===== src/rtl/cpu_pkg.sv =====
`default_nettype none
// ============================================================================
// Module   : cpu_pkg
// Brief    : Shared constants and types for the 19-bit pipelined CPU front end
//            (data width, NOP encoding, redirect encodings, fetch FSM states).
// Revision : 1.0 - initial release
// ============================================================================
package cpu_pkg;

  // Architectural word width: instructions, PCs and data.
  localparam int XLEN = 19;

  // All-zero instruction word is the pipeline NOP / bubble.
  localparam logic [XLEN-1:0] NOP = '0;

  // Redirect request encodings on jumpE (2'b11 behaves like JUMP_J).
  localparam logic [1:0] JUMP_NONE = 2'b00;
  localparam logic [1:0] JUMP_J    = 2'b01;
  localparam logic [1:0] JUMP_RET  = 2'b10;

  // Fetch FSM: FETCH issues requests, DRAIN swallows one stale response.
  typedef enum logic [0:0] {
    ST_FETCH = 1'b0,
    ST_DRAIN = 1'b1
  } fetch_state_t;

endpackage : cpu_pkg
`default_nettype wire


===== src/rtl/fetch_queue.sv =====
`default_nettype none
// ============================================================================
// Module   : fetch_queue
// Brief    : Small prefetch FIFO holding {instruction, pc} pairs between the
//            instruction-memory response and the IF/ID register. Supports a
//            synchronous clear that wins over push and pop.
// Revision : 1.0 - initial release
// ============================================================================
module fetch_queue
  import cpu_pkg::*;
#(
  parameter int DEPTH = 4,
  parameter int WIDTH = 2 * cpu_pkg::XLEN
) (
  input  logic                       clk,
  input  logic                       rst,
  input  logic                       i_clr,
  input  logic                       i_push,
  input  logic [WIDTH-1:0]           i_push_data,
  input  logic                       i_pop,
  output logic [WIDTH-1:0]           o_head,
  output logic [$clog2(DEPTH):0]     o_count,
  output logic                       o_full,
  output logic                       o_empty
);

  localparam int AW = $clog2(DEPTH);

  logic [WIDTH-1:0] r_mem [DEPTH];
  logic [AW-1:0]    r_wr_ptr;
  logic [AW-1:0]    r_rd_ptr;
  logic [AW:0]      r_count;

  logic w_do_push;
  logic w_do_pop;

  assign o_full  = (r_count == (AW+1)'(DEPTH));
  assign o_empty = (r_count == '0);
  assign o_count = r_count;
  assign o_head  = r_mem[r_rd_ptr];

  // A push into a full queue is only accepted when the head leaves the same cycle.
  assign w_do_push = i_push && !i_clr && (!o_full || i_pop);
  assign w_do_pop  = i_pop  && !i_clr && !o_empty;

  // Storage array: written only, never reset (pointers define what is live).
  always_ff @(posedge clk) begin
    if (w_do_push) begin
      r_mem[r_wr_ptr] <= i_push_data;
    end
  end

  // Pointer and occupancy bookkeeping; depth is a power of two so pointers wrap.
  always_ff @(posedge clk or posedge rst) begin
    if (rst) begin
      r_wr_ptr <= '0;
      r_rd_ptr <= '0;
      r_count  <= '0;
    end else if (i_clr) begin
      r_wr_ptr <= '0;
      r_rd_ptr <= '0;
      r_count  <= '0;
    end else begin
      if (w_do_push) begin
        r_wr_ptr <= r_wr_ptr + 1'b1;
      end
      if (w_do_pop) begin
        r_rd_ptr <= r_rd_ptr + 1'b1;
      end
      case ({w_do_push, w_do_pop})
        2'b10:   r_count <= r_count + 1'b1;
        2'b01:   r_count <= r_count - 1'b1;
        default: r_count <= r_count;
      endcase
    end
  end

endmodule : fetch_queue
`default_nettype wire


===== src/rtl/fetch_cycle.sv =====
`default_nettype none
// ============================================================================
// Module   : fetch_cycle
// Brief    : Instruction-fetch stage. Owns the PC, the request/grant handshake
//            to instruction memory, a prefetch queue and the IF/ID register.
//            Handles decode stall, flush and jump/return redirects.
// Revision : 1.0 - initial release
// ============================================================================
module fetch_cycle
  import cpu_pkg::*;
#(
  parameter int              XLEN     = cpu_pkg::XLEN,
  parameter int              PC_INC   = 4,
  parameter logic [XLEN-1:0] RESET_PC = '0,
  parameter int              QDEPTH   = 4
) (
  input  logic            clk,
  input  logic            rst,
  input  logic            stallD,
  input  logic            flushD,
  input  logic [1:0]      jumpE,
  input  logic [XLEN-1:0] jump_target,
  input  logic [XLEN-1:0] stack_data,
  output logic            imem_req,
  output logic [XLEN-1:0] imem_addr,
  input  logic            imem_gnt,
  input  logic            imem_rvalid,
  input  logic [XLEN-1:0] imem_rdata,
  output logic [XLEN-1:0] instrD,
  output logic [XLEN-1:0] pcD,
  output logic [XLEN-1:0] pcplus4D,
  output logic            validD
);

  localparam int CW = $clog2(QDEPTH) + 1;

  fetch_state_t r_state;
  fetch_state_t w_state_nxt;

  logic [XLEN-1:0] r_pc;
  logic [XLEN-1:0] r_tag_pc;
  logic            r_out;

  logic [XLEN-1:0] r_instrD;
  logic [XLEN-1:0] r_pcD;
  logic [XLEN-1:0] r_pcplus4D;
  logic            r_validD;

  logic            w_redirect;
  logic            w_kill;
  logic [XLEN-1:0] w_target;
  logic [CW:0]     w_inflight;
  logic            w_fire;
  logic            w_out_nxt;
  logic            w_push;
  logic            w_load;
  logic            w_pop;
  logic [2*XLEN-1:0] w_head;
  logic [CW-1:0]   w_count;
  logic            w_full;
  logic            w_empty;

  assign w_redirect = (jumpE != JUMP_NONE);
  assign w_kill     = w_redirect || flushD;
  assign w_target   = (jumpE == JUMP_RET) ? stack_data : jump_target;

  // Queue entries plus the outstanding response must stay within the queue depth.
  assign w_inflight = {1'b0, w_count} + {{CW{1'b0}}, r_out};
  assign imem_req   = !rst && (r_state == ST_FETCH) && (w_inflight < (CW+1)'(QDEPTH));
  assign imem_addr  = r_pc;
  assign w_fire     = imem_req && imem_gnt;

  // A response is still owed after this cycle if we grant now, or if the
  // previous one has not shown up yet.
  assign w_out_nxt  = w_fire || (r_out && !imem_rvalid);

  // Only responses that belong to the current fetch stream are queued.
  assign w_push = imem_rvalid && r_out && (r_state == ST_FETCH) && !w_kill;

  // IF/ID advances when decode takes it or it is empty; redirects/flushes win.
  assign w_load = !w_kill && (!stallD || !r_validD);
  assign w_pop  = w_load && !w_empty;

  fetch_queue #(
    .DEPTH (QDEPTH),
    .WIDTH (2*XLEN)
  ) u_queue (
    .clk         (clk),
    .rst         (rst),
    .i_clr       (w_kill),
    .i_push      (w_push),
    .i_push_data ({imem_rdata, r_tag_pc}),
    .i_pop       (w_pop),
    .o_head      (w_head),
    .o_count     (w_count),
    .o_full      (w_full),
    .o_empty     (w_empty)
  );

  // Next-state logic: killed stream with a response still owed goes to DRAIN.
  always_comb begin
    w_state_nxt = r_state;
    case (r_state)
      ST_FETCH: if (w_kill && w_out_nxt) w_state_nxt = ST_DRAIN;
      ST_DRAIN: if (!w_out_nxt)          w_state_nxt = ST_FETCH;
      default:  w_state_nxt = ST_FETCH;
    endcase
  end

  // FSM state register.
  always_ff @(posedge clk or posedge rst) begin
    if (rst) begin
      r_state <= ST_FETCH;
    end else begin
      r_state <= w_state_nxt;
    end
  end

  // PC, response tag and outstanding flag.
  always_ff @(posedge clk or posedge rst) begin
    if (rst) begin
      r_pc     <= RESET_PC;
      r_tag_pc <= '0;
      r_out    <= 1'b0;
    end else begin
      r_out <= w_out_nxt;
      if (w_fire) begin
        r_tag_pc <= r_pc;
      end
      if (w_redirect) begin
        r_pc <= w_target;
      end else if (w_fire) begin
        r_pc <= r_pc + XLEN'(PC_INC);
      end
    end
  end

  // IF/ID register; pcplus4D is captured at load time, not derived on the output.
  always_ff @(posedge clk or posedge rst) begin
    if (rst) begin
      r_instrD   <= NOP;
      r_pcD      <= '0;
      r_pcplus4D <= '0;
      r_validD   <= 1'b0;
    end else if (w_kill) begin
      r_instrD <= NOP;
      r_validD <= 1'b0;
    end else if (w_load) begin
      if (!w_empty) begin
        r_instrD   <= w_head[2*XLEN-1:XLEN];
        r_pcD      <= w_head[XLEN-1:0];
        r_pcplus4D <= w_head[XLEN-1:0] + XLEN'(PC_INC);
        r_validD   <= 1'b1;
      end else begin
        r_validD   <= 1'b0;
      end
    end
  end

  assign instrD   = r_instrD;
  assign pcD      = r_pcD;
  assign pcplus4D = r_pcplus4D;
  assign validD   = r_validD;

  // Credit accounting must never let a response arrive at a full queue.
  a_no_overflow: assert property (@(posedge clk) disable iff (rst)
    !(w_push && w_full && !w_pop));

endmodule : fetch_cycle
`default_nettype wire


===== config.mk =====
export PLATFORM = ihp-sg13g2
export DESIGN_NAME = fetch_cycle
export DESIGN_NICKNAME = d
export VERILOG_FILES = /design/src/rtl/cpu_pkg.sv /design/src/rtl/fetch_queue.sv /design/src/rtl/fetch_cycle.sv
export SDC_FILE = /design/constraint.sdc
export NUM_CORES = 1
export LEC_CHECK = 0
export ABC_AREA = 1
export BUFFER_PORTS_ARGS = -buffer_cell sg13g2_buf_4
export CORE_MARGIN = 20
export CORE_UTILIZATION = 52
export DETAILED_ROUTE_END_ITERATION = 12
export PLACE_DENSITY = 0.78
export SLEW_MARGIN = 10
export SYNTH_ARGS = -nofsm -noshare
export SYNTH_HDL_FRONTEND = slang
export SYNTH_SLANG_ARGS = --single-unit
export TNS_END_PERCENT = 5

===== constraint.sdc =====
create_clock -name clk -period 2.6 [get_ports clk]
set_clock_uncertainty 0.05 [all_clocks]
set_input_delay 0 -clock clk [delete_from_list [all_inputs] [get_ports clk]]
set_output_delay 0 -clock clk [all_outputs]
set_load 0.03 [all_outputs]

Yosys cells after proc, flatten, opt, wreduce, memory -nomap -nowiden:

Memories as Yosys holds them, arrays and structs flattened.
Cells that the tools add are included.

* input bits: 65
* word-level logic and storage cells: 82
* ROM bits: 0
* latch bits: 0
* memories: 1
* RAM bits: 152
* flip-flop bits (word level): 105

* divide/modulo/power cells: 0
* reduce and logical (&&, ||, !) cells: 34
* muxes and demuxes: 20
* $add $sub $neg: 7
* equality and inequality tests: 5
* $lt $le $gt $ge: 1
* bitwise logic cells: 3
* multiply operators: 0
* shifts and indexed selects: 0

Memory list
* u_queue.r_mem: words 4, bits a word 38, rd ports 1, clocked after memory_dff 0, wr ports 1, RTL line fetch_queue.sv:29 `logic [WIDTH-1:0] r_mem [DEPTH];`

Operators with widths (number)
* two-way mux 19 bit: 6
* adder 19 x 3 -> 19 bit, second input constant: 2
* logical AND 1 bit: 14
* nonzero test 2 bit: 5
* two-way mux 2 bit: 4
* logical NOT 1 bit: 7
* two-way mux 1 bit: 7
* case mux 3 bit (2 select lines): 1
* adder 2 x 1 -> 2 bit, second input constant: 2
* adder 3 x 1 -> 4 bit: 1
* equality test 2 bit, second input constant: 2
* logical OR 1 bit: 4
* < comparator 4 x 3 -> 1 bit, second input constant: 1
* adder 3 x 1 -> 3 bit, second input constant: 1
* equality test 3 bit, second input constant: 1
* logical NOT 3 bit: 1
* two-way mux 3 bit: 1
* inverter 1 bit: 3
* AND reduction 3 bit: 1
* nonzero test 3 bit: 1
* subtractor 3 x 1 -> 3 bit, second input constant: 1
* equality test 2 x 1 -> 1 bit, second input constant: 1
* inequality test 2 x 1 -> 1 bit, second input constant: 1
* case mux 1 bit (2 select lines): 1
* AND reduction 2 bit: 1

Depth between registers and ports, before layout:

Gate-level depths: netlist of the first run.

* depth in word-level cells: 10
* mapped depth: 15
* gate-level depth less buffers: 13

Cells and area by module:

Synthesis of the first run repeated with hierarchy kept, for this count alone.

* cells, all modules: 1289
* area total of the unflattened synthesis: 21258.8 um^2

Modules (own cells, without submodules)
* fetch_queue: cells each 807, area an instance 13359.8 um^2, instances 1
* fetch_cycle: cells each 482, area an instance 7899.0 um^2, instances 1

Worst setup path after synthesis of the first run:

No wires, ideal clock.

* kind: input -> register
* from: input port rst
* to: register r_pc[10], in the netlist imem_addr[10]
* arrival time: 2.673 ns
* stages: 9
* setup time: 0.128 ns
* path slack: -0.251 ns
* cell sequence: inv_1 > nand3b_1 > a21oi_1 > nand2_1 > nand2_1 > inv_1 > buf_1 > a221oi_1 > a22oi_1

* cells in the longest elaborated chain, start to end: 5

RTL lines
* from (decl): RTL line fetch_cycle.sv:18 `input logic rst,`
* logical NOT 1 bit (no source line)
* logical AND 1 bit (2 in series): RTL line fetch_cycle.sv:69 `assign imem_req = !rst && (r_state == ST_FETCH) && (w_inflight < (CW+1)'(QDEPTH));`
* named net imem_req: RTL line fetch_cycle.sv:24 `output logic imem_req,`
* logical AND 1 bit: RTL line fetch_cycle.sv:71 `assign w_fire = imem_req && imem_gnt;`
* nonzero test 2 bit (no source line)
* to (signal assigned): RTL line fetch_cycle.sv:131 `r_pc <= w_target;`
* to (signal assigned): RTL line fetch_cycle.sv:133 `r_pc <= r_pc + XLEN'(PC_INC);`
* to (decl): RTL line fetch_cycle.sv:40 `logic [XLEN-1:0] r_pc;`

The timed path passes the listed nets, and every way through them passes these cells.
A chain may end at the register's enable or synchronous reset.

Worst setup path in the final report of the first run:

* from: register u_queue.r_rd_ptr[0]
* to: register r_pcplus4D[17], in the netlist pcplus4D[17]

* cells in the longest elaborated chain, start to end: 2

RTL lines
* from (decl): RTL line fetch_queue.sv:31 `logic [AW-1:0] r_rd_ptr;`
* from (signal assigned): RTL line fetch_queue.sv:68 `r_rd_ptr <= r_rd_ptr + 1'b1;`
* memory read (4 x 38 bit)
* adder 19 x 3 -> 19 bit: RTL line fetch_cycle.sv:152 `r_pcplus4D <= w_head[XLEN-1:0] + XLEN'(PC_INC);`
* to (signal assigned): RTL line fetch_cycle.sv:152
* to (decl): RTL line fetch_cycle.sv:46 `logic [XLEN-1:0] r_pcplus4D;`

Every way passes these cells.

==> impl_metrics.env, run 1 <==
export IMPL_outcome="complete, no violations"
export IMPL_post_cts_resized=0
export IMPL_synth_area_per_cell_sq_um=16.11
export IMPL_portBuffers=142
export IMPL_post_synth_and_or_nand_nor_area_fraction=0.1698
export IMPL_finalNonFillerCells=1776
export IMPL_routed_wl_microns=43040
export IMPL_grt_overflow=0
export IMPL_numClockSinks=255
export IMPL_grt_pass1_wl_microns=68100
export IMPL_die_x_microns=242.4
export IMPL_fin_tns_setup_ns=0
export IMPL_crit_slowest_cell="dfrbpq_1"
export IMPL_holdPathEnd="imem_addr[7]"
export IMPL_crit_type="flop to flop"
export IMPL_min_from="jumpE[1]"
export IMPL_core_area_sq_um=39720
export IMPL_required_ns=2.72
export IMPL_holdPathStages=6
export IMPL_clock_latency_ns=0.29
export IMPL_cp_start_kind="flop"
export IMPL_grt_setup_unrepaired="false"
export IMPL_rows=52
export IMPL_pre_cts_ws_ns=0.1961
export IMPL_io_pins=143
export IMPL_setup_worst_path_start="u_queue.r_rd_ptr[0]"
export IMPL_dr_pass1_iters=4
export IMPL_clockBufferDepth=3
export IMPL_cp_end_kind="flop"
export IMPL_path_max_fanout=8
export IMPL_placed_area_sq_um=24650
export IMPL_dp_cells=1662
export IMPL_yosysTopAreaCell="dfrbpq_1"
export IMPL_path_clk_slew_ns=0.02
export IMPL_timing_fmax_mhz=426.6
export IMPL_layout_commonest_cell="nand2_1"
export IMPL_rrSetupSlack_ns=0.26
export IMPL_htreeDepth=3
export IMPL_total_leakage_power_uw=0.9640
export IMPL_setup_viol=0
export IMPL_synth_compound_area_frac=0.1663
export IMPL_cts_tree="built"
export IMPL_timing_rr_end="pcplus4D[17]"
export IMPL_grt_pass1_vias=10331
export IMPL_fin_crit_sh=0.9016
export IMPL_slew_headroom=0.8285
export IMPL_synth_mux_area_frac=0.002554
export IMPL_mostFrequentLayoutCells="337 x nand2_1, 255 x dfrbpq_1, 231 x o21ai_1"
export IMPL_r2r_start="u_queue.r_rd_ptr[0]"
export IMPL_nWellTaps=0
export IMPL_area_delta_synth_final_pct=28.92
export IMPL_maxSlewViolCount=0
export IMPL_syn_inst=1323
export IMPL_dp_hpwl_microns=32230
export IMPL_synth_xor_area_share=0.003406
export IMPL_worst_slack_ns=0.2558
export IMPL_synth_comb_area_leader="simple AND/OR/NAND/NOR gates"
export IMPL_synth_seq_cells=255
export IMPL_path_cells="buf_1, buf_1, nand2_1, nand3_1, nand2_1, inv_1, nand4_1, nor3_1, nand4_1, nor3_1, nand4_1, nand2_1, nand3_1, nand2_1"
export IMPL_holdCritPathClass="input pin to flop"
export IMPL_netlist_area_sq_um=21310
export IMPL_cts_root_buffer="buf_8"
export IMPL_path_common_cell="nand2_1"
export IMPL_yosys_warnings=1
export IMPL_drv_fanout=0
export IMPL_diodes=0
export IMPL_grt_use_total=0.09632
export IMPL_synth_cell_type_count=30
export IMPL_drive_above_1_share=0.1171
export IMPL_layout_min_cycle_time_ns=2.344
export IMPL_start_util=0.5365
export IMPL_hold_viol=0
export IMPL_cpPeakStageDelay_ns=0.27
export IMPL_synth_top_area_frac=0.5863
export IMPL_dieArea_sq_um=58770
export IMPL_seq_area_frac_synth=0.5863
export IMPL_grt_max_degree=9
export IMPL_max_cap_viol_count=0
export IMPL_nets=1842
export IMPL_ant_nets=0
export IMPL_gp_routability_congestion=0.5600
export IMPL_worstMarginPinSlew_ns=0.4299
export IMPL_cts_made_buffers=41
export IMPL_cp_arrival_ns=2.46
export IMPL_via_per_inst=5.683
export IMPL_first_iter_violations=486
export IMPL_synth_area_leaders="dfrbpq_1 59%, nand2_1 11%, o21ai_1 9.8%"
export IMPL_vias=10093
export IMPL_finalInstanceArea_sq_um=27470
export IMPL_drc=0
export IMPL_antenna_found_initial=0
export IMPL_die_y_microns=242.4
export IMPL_r2r_cells=14
export IMPL_power_density_nw_per_um2=400.6
export IMPL_wl_per_cell_microns=24.23
export IMPL_ir_drop_mv=40.93
[synth_stat cells, drive strengths merged]
| cell | n |
|---|---|
| a21o | 2 |
| a21oi | 91 |
| a221oi | 9 |
| a22oi | 43 |
| and2 | 2 |
| buf | 86 |
| dfrbpq | 255 |
| inv | 130 |
| mux2 | 3 |
| nand2 | 340 |
| nand2b | 3 |
| nand3 | 53 |
| nand3b | 2 |
| nand4 | 7 |
| nor2 | 44 |
| nor2b | 5 |
| nor3 | 11 |
| o21ai | 231 |
| tiehi | 1 |
| xnor2 | 4 |
| xor2 | 1 |
[sequential cells by signal (all words and copies together), names as in the netlist]
register / cells
u_queue.r_mem: 152
imem_addr: 19
instrD: 19
pcD: 19
r_tag_pc: 19
pcplus4D: 17
u_queue.o_count: 3
u_queue.r_rd_ptr: 2
u_queue.r_wr_ptr: 2
r_out: 1
r_state: 1
validD: 1
[what timing repair did]
action | 4_1_cts | 5_1_grt
setup buffers | 0 | 3
hold endpoints to repair | 102 | 0
hold buffers | 69 | 0
endpoints found under the setup margin | 0 | 2
[cells by family (layout without fill, tap and decap cells)]
logic type / count (synthesis) / count (layout)
AOI/OAI and AO/OA: 376 / 376
xor gates and xnor gates: 5 / 5
buffers and inverters: 216 / 518
DFF: 255 / 255
muxes: 3 / 3
other: 1 / 152
and+or+nand+nor: 467 / 467
[how the worst max path moves through the flow]
| stage | endpoint | depth (start not counted) |
|---|---|---|
| floorplan | imem_addr[10] | 9 |
| global placement | pcplus4D[18] | 13 |
| detailed placement | pcplus4D[18] | 13 |
| CTS | pcplus4D[18] | 13 |
| global route | pcplus4D[17] | 14 |
| finish | pcplus4D[17] | 14 |
[cell type report]
cell class | count | area, sq um
Clock buffer | 41 | 1664
Clock inverter | 1 | 5.443
Fill cell | 1812 | 12250
Inverter | 130 | 725.8
Multi-Input combinational cell | 851 | 7290
Sequential cell | 255 | 12490
Tie cell | 152 | 1103
Timing Repair Buffer | 346 | 4193
[per-stage QoR]
stage | utilization | hold WS (ns) | total power [uW]
5_1_grt | 0.6917 | 0.08028 | 11360
3_3_place_gp | 0.6207 | 0.1537 | 7787
4_1_cts | 0.6911 | 0.04928 | 11030
3_5_place_dp | 0.6207 | 0.1496 | 7820
2_1_floorplan | - | 0.06696 | 7117
6_report | 0.6917 | 0.08813 | 11010
[per-layer routing]
layer / part of all wire / up-vias / track usage / routed length, microns
Metal1: - / 5340 / - / -
Metal5: 0 / - / 0 / 0
Metal4: 0.024 / 0 / 0.002752 / 1029
Metal3: 0.46 / 172 / 0.1602 / 19940
Metal2: 0.51 / 4581 / 0.2297 / 22060
[critical path: cells and delay by family (launching register included)]
family	cells	cell delay [ns]
simple gates	11	1.44
buf+inv	3	0.46
flops	1	0.27
[where the power goes]
| part | internal [uW] | switching, uW | total (uW) |
|---|---|---|---|
| sequential | 6020 | 216 | 6240 |
| combinational | 687 | 938 | 1630 |
| clock | 2040 | 1100 | 3140 |
| total | 8750 | 2250 | 11000 |
(Power assumes the default switching activity.)
==> inputs of run 2 (changes only) <==
--- a/config.mk
+++ b/config.mk
@@ -5,7 +5,6 @@
 export SDC_FILE = /design/constraint.sdc
 export NUM_CORES = 1
 export LEC_CHECK = 0
-export ABC_AREA = 1
 export BUFFER_PORTS_ARGS = -buffer_cell sg13g2_buf_4
 export CORE_MARGIN = 20
 export CORE_UTILIZATION = 52
==> run 2 against run 1 <==
Clock-buffer cell count is the same. First-iteration DRC count down 28%. Synthesized cell count decreased by 32%. Design area decreased by 1.7%. Critical path type is now input pin to flop. Largest cell class unchanged. Highest routed layer unchanged.
==> impl_metrics.env, run 2 <==
export IMPL_outcome="complete, no violations"
export IMPL_start_util=0.5383
export IMPL_synth_cell_type_count=35
export IMPL_via_per_inst=5.980
export IMPL_post_synth_top_count_cell="dfrbpq_1"
export IMPL_grt_use_total=0.08726
export IMPL_htreeDepth=3
export IMPL_holdCritPathClass="input pin to flop"
export IMPL_hold_viol=0
export IMPL_maxSlewViolCount=0
export IMPL_die_x_microns=243.0
export IMPL_clock_latency_ns=0.29
export IMPL_finalNonFillerCells=1309
export IMPL_required_ns=2.72
export IMPL_grt_overflow=0
export IMPL_syn_inst=903
export IMPL_layout_commonest_cell="dfrbpq_1"
export IMPL_power_uw=9658
export IMPL_crit_type="input pin to flop"
export IMPL_dr_pass1_iters=4
export IMPL_seq_area_frac_synth=0.5829
export IMPL_layout_min_cycle_time_ns=2.251
export IMPL_path_clk_slew_ns=0.03
export IMPL_post_synth_and_or_nand_nor_area_fraction=0.07967
export IMPL_drv_fanout=0
export IMPL_die_y_microns=243.0
export IMPL_vias=7828
export IMPL_synth_cells_most_frequent="255 x dfrbpq_1, 183 x mux2_1, 88 x nand2_1"
export IMPL_yosysTopAreaCell="dfrbpq_1"
export IMPL_path_max_fanout=8
export IMPL_cts_root_buffer="buf_8"
export IMPL_nWellTaps=0
export IMPL_hold_buffers=65
export IMPL_max_cap_viol_count=0
export IMPL_ir_drop_mv=8.101
export IMPL_area_delta_synth_final_pct=26.01
export IMPL_routed_wl_microns=38960
export IMPL_synth_xor_area_share=0.01084
export IMPL_cp_end_kind="flop"
export IMPL_first_iter_violations=351
export IMPL_synth_area_per_cell_sq_um=23.73
export IMPL_rows=52
export IMPL_synth_mux_area_frac=0.2225
export IMPL_io_pins=143
export IMPL_cp_start_kind="input pin"
export IMPL_core_area_sq_um=39820
export IMPL_cts_made_buffers=41
export IMPL_numClockSinks=255
export IMPL_cp_arrival_ns=2.37
export IMPL_cts_setup_buffers=0
export IMPL_synth_compound_area_frac=0.05644
export IMPL_grt_setup_unrepaired="false"
export IMPL_timing_fmax_mhz=444.2
export IMPL_power_density_nw_per_um2=357.6
export IMPL_setup_viol=0
export IMPL_antenna_found_initial=0
export IMPL_portBuffers=142
export IMPL_ant_nets=0
export IMPL_nets=1375
export IMPL_mostFrequentLayoutCells="255 x dfrbpq_1, 183 x mux2_1, 152 x tiehi"
export IMPL_synthFlopType="dfrbpq_1"
export IMPL_grt_pass1_vias=8633
export IMPL_dp_cells=1202
export IMPL_largest_register="u_queue.r_mem"
export IMPL_drive_above_1_share=0.1451
export IMPL_synth_top_area_frac=0.5829
export IMPL_synth_comb_area_leader="multiplexers"
export IMPL_wl_per_cell_microns=29.76
export IMPL_grt_pass1_wl_microns=60720
export IMPL_worstMarginPinSlew_ns=0.7310
export IMPL_netlist_area_sq_um=21430
export IMPL_synth_area_leaders="dfrbpq_1 58%, mux2_1 15%, mux4_1 6.8%"
export IMPL_yosys_warnings=1
export IMPL_clockBufferDepth=3
export IMPL_largest_reg_flops=152
export IMPL_dieArea_sq_um=59060
export IMPL_drc=0
export IMPL_fin_crit_sh=0.8658
export IMPL_cts_tree="built"
export IMPL_gp_routability_congestion=0.5655
export IMPL_diodes=0
export IMPL_grt_max_degree=9
export IMPL_synth_seq_cells=255
export IMPL_total_leakage_power_uw=1.020
export IMPL_post_cts_resized=0
export IMPL_dp_hpwl_microns=29650
export IMPL_slew_headroom=0.7085
export IMPL_fin_tns_setup_ns=0
## run 2: changes by cell type in the layout (fill, tap and decap cells not counted), moves of 11 or more
cell and change:
a21oi_1 -47, mux4_1 +38, and2_1 +11, o21ai_1 -185, buf_1 -47, nor2_1 -17
mux2_1 +180, a22oi_1 -27, nand2_1 -249, inv_1 -110, nand3_1 -36
## run 2: kinds of logic (layout without fill, tap and decap cells)
family,count (synthesis),count (layout)
AO/OA/AOI/OAI,122,122
XOR/XNOR,16,16
buffers and inverters,93,348
AND/OR/NAND/NOR,195,195
multiplexers,221,221
flip-flops,255,255
other,1,152
## run 2: cell type report
cell class | count | area [sq um]
Fill cell | 1677 | 12810
Sequential cell | 255 | 12490
Multi-Input combinational cell | 554 | 7918
Timing Repair Buffer | 290 | 3736
Clock buffer | 41 | 1664
Tie cell | 152 | 1103
Inverter | 16 | 87.09
Clock inverter | 1 | 5.443
## run 2: power breakdown
| group | internal [uW] | switching, uW |
|---|---|---|
| clock network | 2040 | 1080 |
| registers | 5660 | 157 |
| logic | 410 | 313 |
## run 2: final timing paths
path                                      from                    to  slack, ns  cells after the start
hold reg to reg                    pcplus4D[8]           pcplus4D[8]       0.24                      2
max in group asynchronous                  rst             instrD[5]       1.28                      6
setup / recovery                      jumpE[0]  u_queue.r_mem[1][33]       0.35                      9
hold / removal                 jump_target[14]         imem_addr[14]       0.03                      4
min in group asynchronous                  rst          imem_addr[1]       0.40                      3
setup reg to reg           u_queue.r_rd_ptr[0]          pcplus4D[14]       0.54                      7
## run 2: metal layers
layer   track usage  wire length [microns]
Metal5            0                      0
Metal4            0                    456
Metal3       0.1454                  18400
Metal2       0.2101                  20100
## run 2: stage by stage
step	setup slack (ns)	hold WS [ns]	area (sq um)	util
finish	0.3490	0.02896	27010	0.6783
global route	0.1861	0.01780	27010	0.6783
CTS	0.3811	0.0001298	27010	0.6783
detailed placement	0.4594	0.1189	24270	0.6097
global placement	0.5489	0.1255	24270	0.6097
floorplan	0.5704	0.03868	22530	-
## run 2: worst max-delay path, cell delays in order
cell and delay (ns):
dlygate4sd3_1 0.38, buf_4 0.09, buf_1 0.15, or3_1 0.28
or2_1 0.20, a21o_1 0.16, nor3_1 0.57, buf_1 0.33
mux2_1 0.21
==> inputs of run 3 (changes only) <==
--- a/config.mk
+++ b/config.mk
@@ -10,6 +10,7 @@
 export CORE_UTILIZATION = 52
 export DETAILED_ROUTE_END_ITERATION = 12
 export PLACE_DENSITY = 0.78
+export RECOVER_POWER = 100
 export SLEW_MARGIN = 10
 export SYNTH_ARGS = -nofsm -noshare
 export SYNTH_HDL_FRONTEND = slang
==> run 3 against run 2 <==
Design area fell by 2.2%. Largest cell class unchanged. Critical path type unchanged. Non-clock buffer count did not move. First-iteration DRC count fell by 1.7%. Combinational power fell by 3.6%. Critical endpoint unchanged. Core utilization fell by 1.5 points. Largest power group unchanged. Critical path depth did not move.
==> impl_metrics.env, run 3 (synthesized netlist as in run 2, its figures left out) <==
export IMPL_cp_start_kind="input pin"
export IMPL_dieArea_sq_um=59060
export IMPL_outcome="complete, no violations"
export IMPL_path_common_cell="buf_1"
export IMPL_first_iter_violations=345
export IMPL_vias=7870
export IMPL_path_cells="dlygate4sd3_1, buf_1, buf_1, or3_1, or2_1, a21o_1, nor3_1, buf_1, mux2_1"
export IMPL_core_area_sq_um=39820
export IMPL_drt_metal2_wl_microns=20100
export IMPL_area_delta_synth_final_pct=23.26
export IMPL_cts_tree="built"
export IMPL_metal4_length_microns=455
export IMPL_numClockSinks=255
export IMPL_io_pins=143
export IMPL_clockBufferDepth=3
export IMPL_grt_use_total=0.08726
export IMPL_wl_metal3_microns=18420
export IMPL_metal2_usage=0.2101
export IMPL_rows=52
export IMPL_grt_pass1_vias=8633
export IMPL_largest_reg_flops=152
export IMPL_dr_pass1_iters=4
export IMPL_fin_tns_setup_ns=0
export IMPL_mostFrequentLayoutCells="255 x dfrbpq_1, 183 x mux2_1, 161 x buf_1"
export IMPL_timing_fmax_mhz=442.6
export IMPL_cpPeakStageDelay_ns=0.57
export IMPL_die_y_microns=243.0
export IMPL_finalNonFillerCells=1309
export IMPL_max_cap_viol_count=0
export IMPL_drv_fanout=0
export IMPL_grt_pass1_wl_microns=60720
export IMPL_slew_headroom=0.7109
export IMPL_crit_slowest_cell="nor3_1"
export IMPL_cp_num_buf_inv=4
export IMPL_portBuffers=142
export IMPL_grt_max_degree=9
export IMPL_holdCritPathClass="input pin to flop"
export IMPL_cp_arrival_ns=2.38
export IMPL_ir_drop_mv=8.108
export IMPL_maxSlewViolCount=0
export IMPL_drc=0
export IMPL_crit_family="simple AND/OR/NAND/NOR gates"
export IMPL_total_leakage_power_uw=1.035
export IMPL_layout_commonest_cell="dfrbpq_1"
export IMPL_path_clk_slew_ns=0.03
export IMPL_hold_buffers=65
export IMPL_wl_per_cell_microns=29.77
export IMPL_use_metal3=0.1454
export IMPL_required_ns=2.72
export IMPL_diodes=0
export IMPL_grt_setup_unrepaired="false"
export IMPL_path_max_fanout=8
export IMPL_fin_crit_sh=0.8690
export IMPL_cts_setup_buffers=0
export IMPL_worstMarginPinSlew_ns=0.7249
export IMPL_gp_routability_congestion=0.5655
export IMPL_largest_register="u_queue.r_mem"
export IMPL_start_util=0.5383
export IMPL_via_per_inst=6.012
export IMPL_power_density_nw_per_um2=364.7
export IMPL_antenna_found_initial=0
export IMPL_cts_made_buffers=41
export IMPL_nets=1375
export IMPL_routed_wl_microns=38970
export IMPL_htreeDepth=3
export IMPL_dp_hpwl_microns=29650
export IMPL_cp_end_kind="flop"
export IMPL_die_x_microns=243.0
export IMPL_finalInstanceArea_sq_um=26420
export IMPL_layout_min_cycle_time_ns=2.259
export IMPL_post_cts_resized=0
export IMPL_hold_viol=0
export IMPL_setup_viol=0
export IMPL_cts_root_buffer="buf_8"
export IMPL_crit_type="input pin to flop"
export IMPL_nWellTaps=0
export IMPL_dp_cells=1202
export IMPL_top_usage_layer="Metal2"
export IMPL_grt_overflow=0
export IMPL_gr_usage_metal4=0
export IMPL_drive_above_1_share=0.08098
export IMPL_ant_nets=0
export IMPL_placed_area_sq_um=24270
export IMPL_clock_latency_ns=0.29
==> run 3: cell types whose count changed in the layout (fill, tap and decap cells not counted) <==
cell	before	now
buf_1	80	161
buf_4	143	63
buf_2	2	0
a21oi_1	44	45
a21oi_2	1	0
dlygate4sd2_1	0	1
nor3_1	14	15
nor3_2	2	1
==> run 3: where the power goes <==
group	switching (uW)	internal, uW	total [uW]
clock	1090	2040	3130
sequential	155	5660	5810
combinational	312	384	697
total	1550	8080	9630
==> run 3: layer usage <==
layer,part of all wire,up-vias
Metal1,-,4154
Metal2,0.52,3624
Metal3,0.47,92
Metal4,0.012,0
Metal5,0,-
==> run 3: worst reg2reg max path: stages, from the launching register on <==
cell and delay, ns:
dfrbpq_1 0.35, buf_1 0.35, buf_4 0.27, mux4_1 0.24, nand3_1 0.17, nor4_2 0.31, mux2_1 0.23, a21o_1 0.10
==> run 3: final timing paths <==
check,startpoint,endpoint,slack (ns),cells past startpoint
worst max-delay path,jumpE[0],u_queue.r_mem[1][33],0.34,9
worst min-delay path,jump_target[14],imem_addr[14],0.03,4
worst min register to register,pcplus4D[4],pcplus4D[4],0.23,2
max in group asynchronous,rst,pcD[17],1.13,6
worst max register to register,u_queue.r_rd_ptr[0],pcplus4D[14],0.42,7
min in group asynchronous,rst,imem_addr[1],0.53,3
==> run 3: final cells by class <==
| cell class | count | area [sq um] |
|---|---|---|
| timing repair buffer | 290 | 3159 |
| tie | 152 | 1103 |
| sequential | 255 | 12490 |
| clock buffer | 41 | 1664 |
| inverter | 16 | 87.09 |
| clock inverter | 1 | 5.443 |
| fill | 1736 | 13400 |
| multi-input combinational | 554 | 7905 |
==> run 3: stage by stage <==
step                setup WS [ns]  power (uW)  utilization  hold slack, ns
finish                     0.3407        9634       0.6635         0.03148
global route               0.1738        9885       0.6635         0.01776
CTS                        0.3811        9680       0.6783       0.0001298
detailed placement         0.4594        6497       0.6097          0.1189
global placement           0.5489        6476       0.6097          0.1255
floorplan                  0.5704        6240            -         0.03868
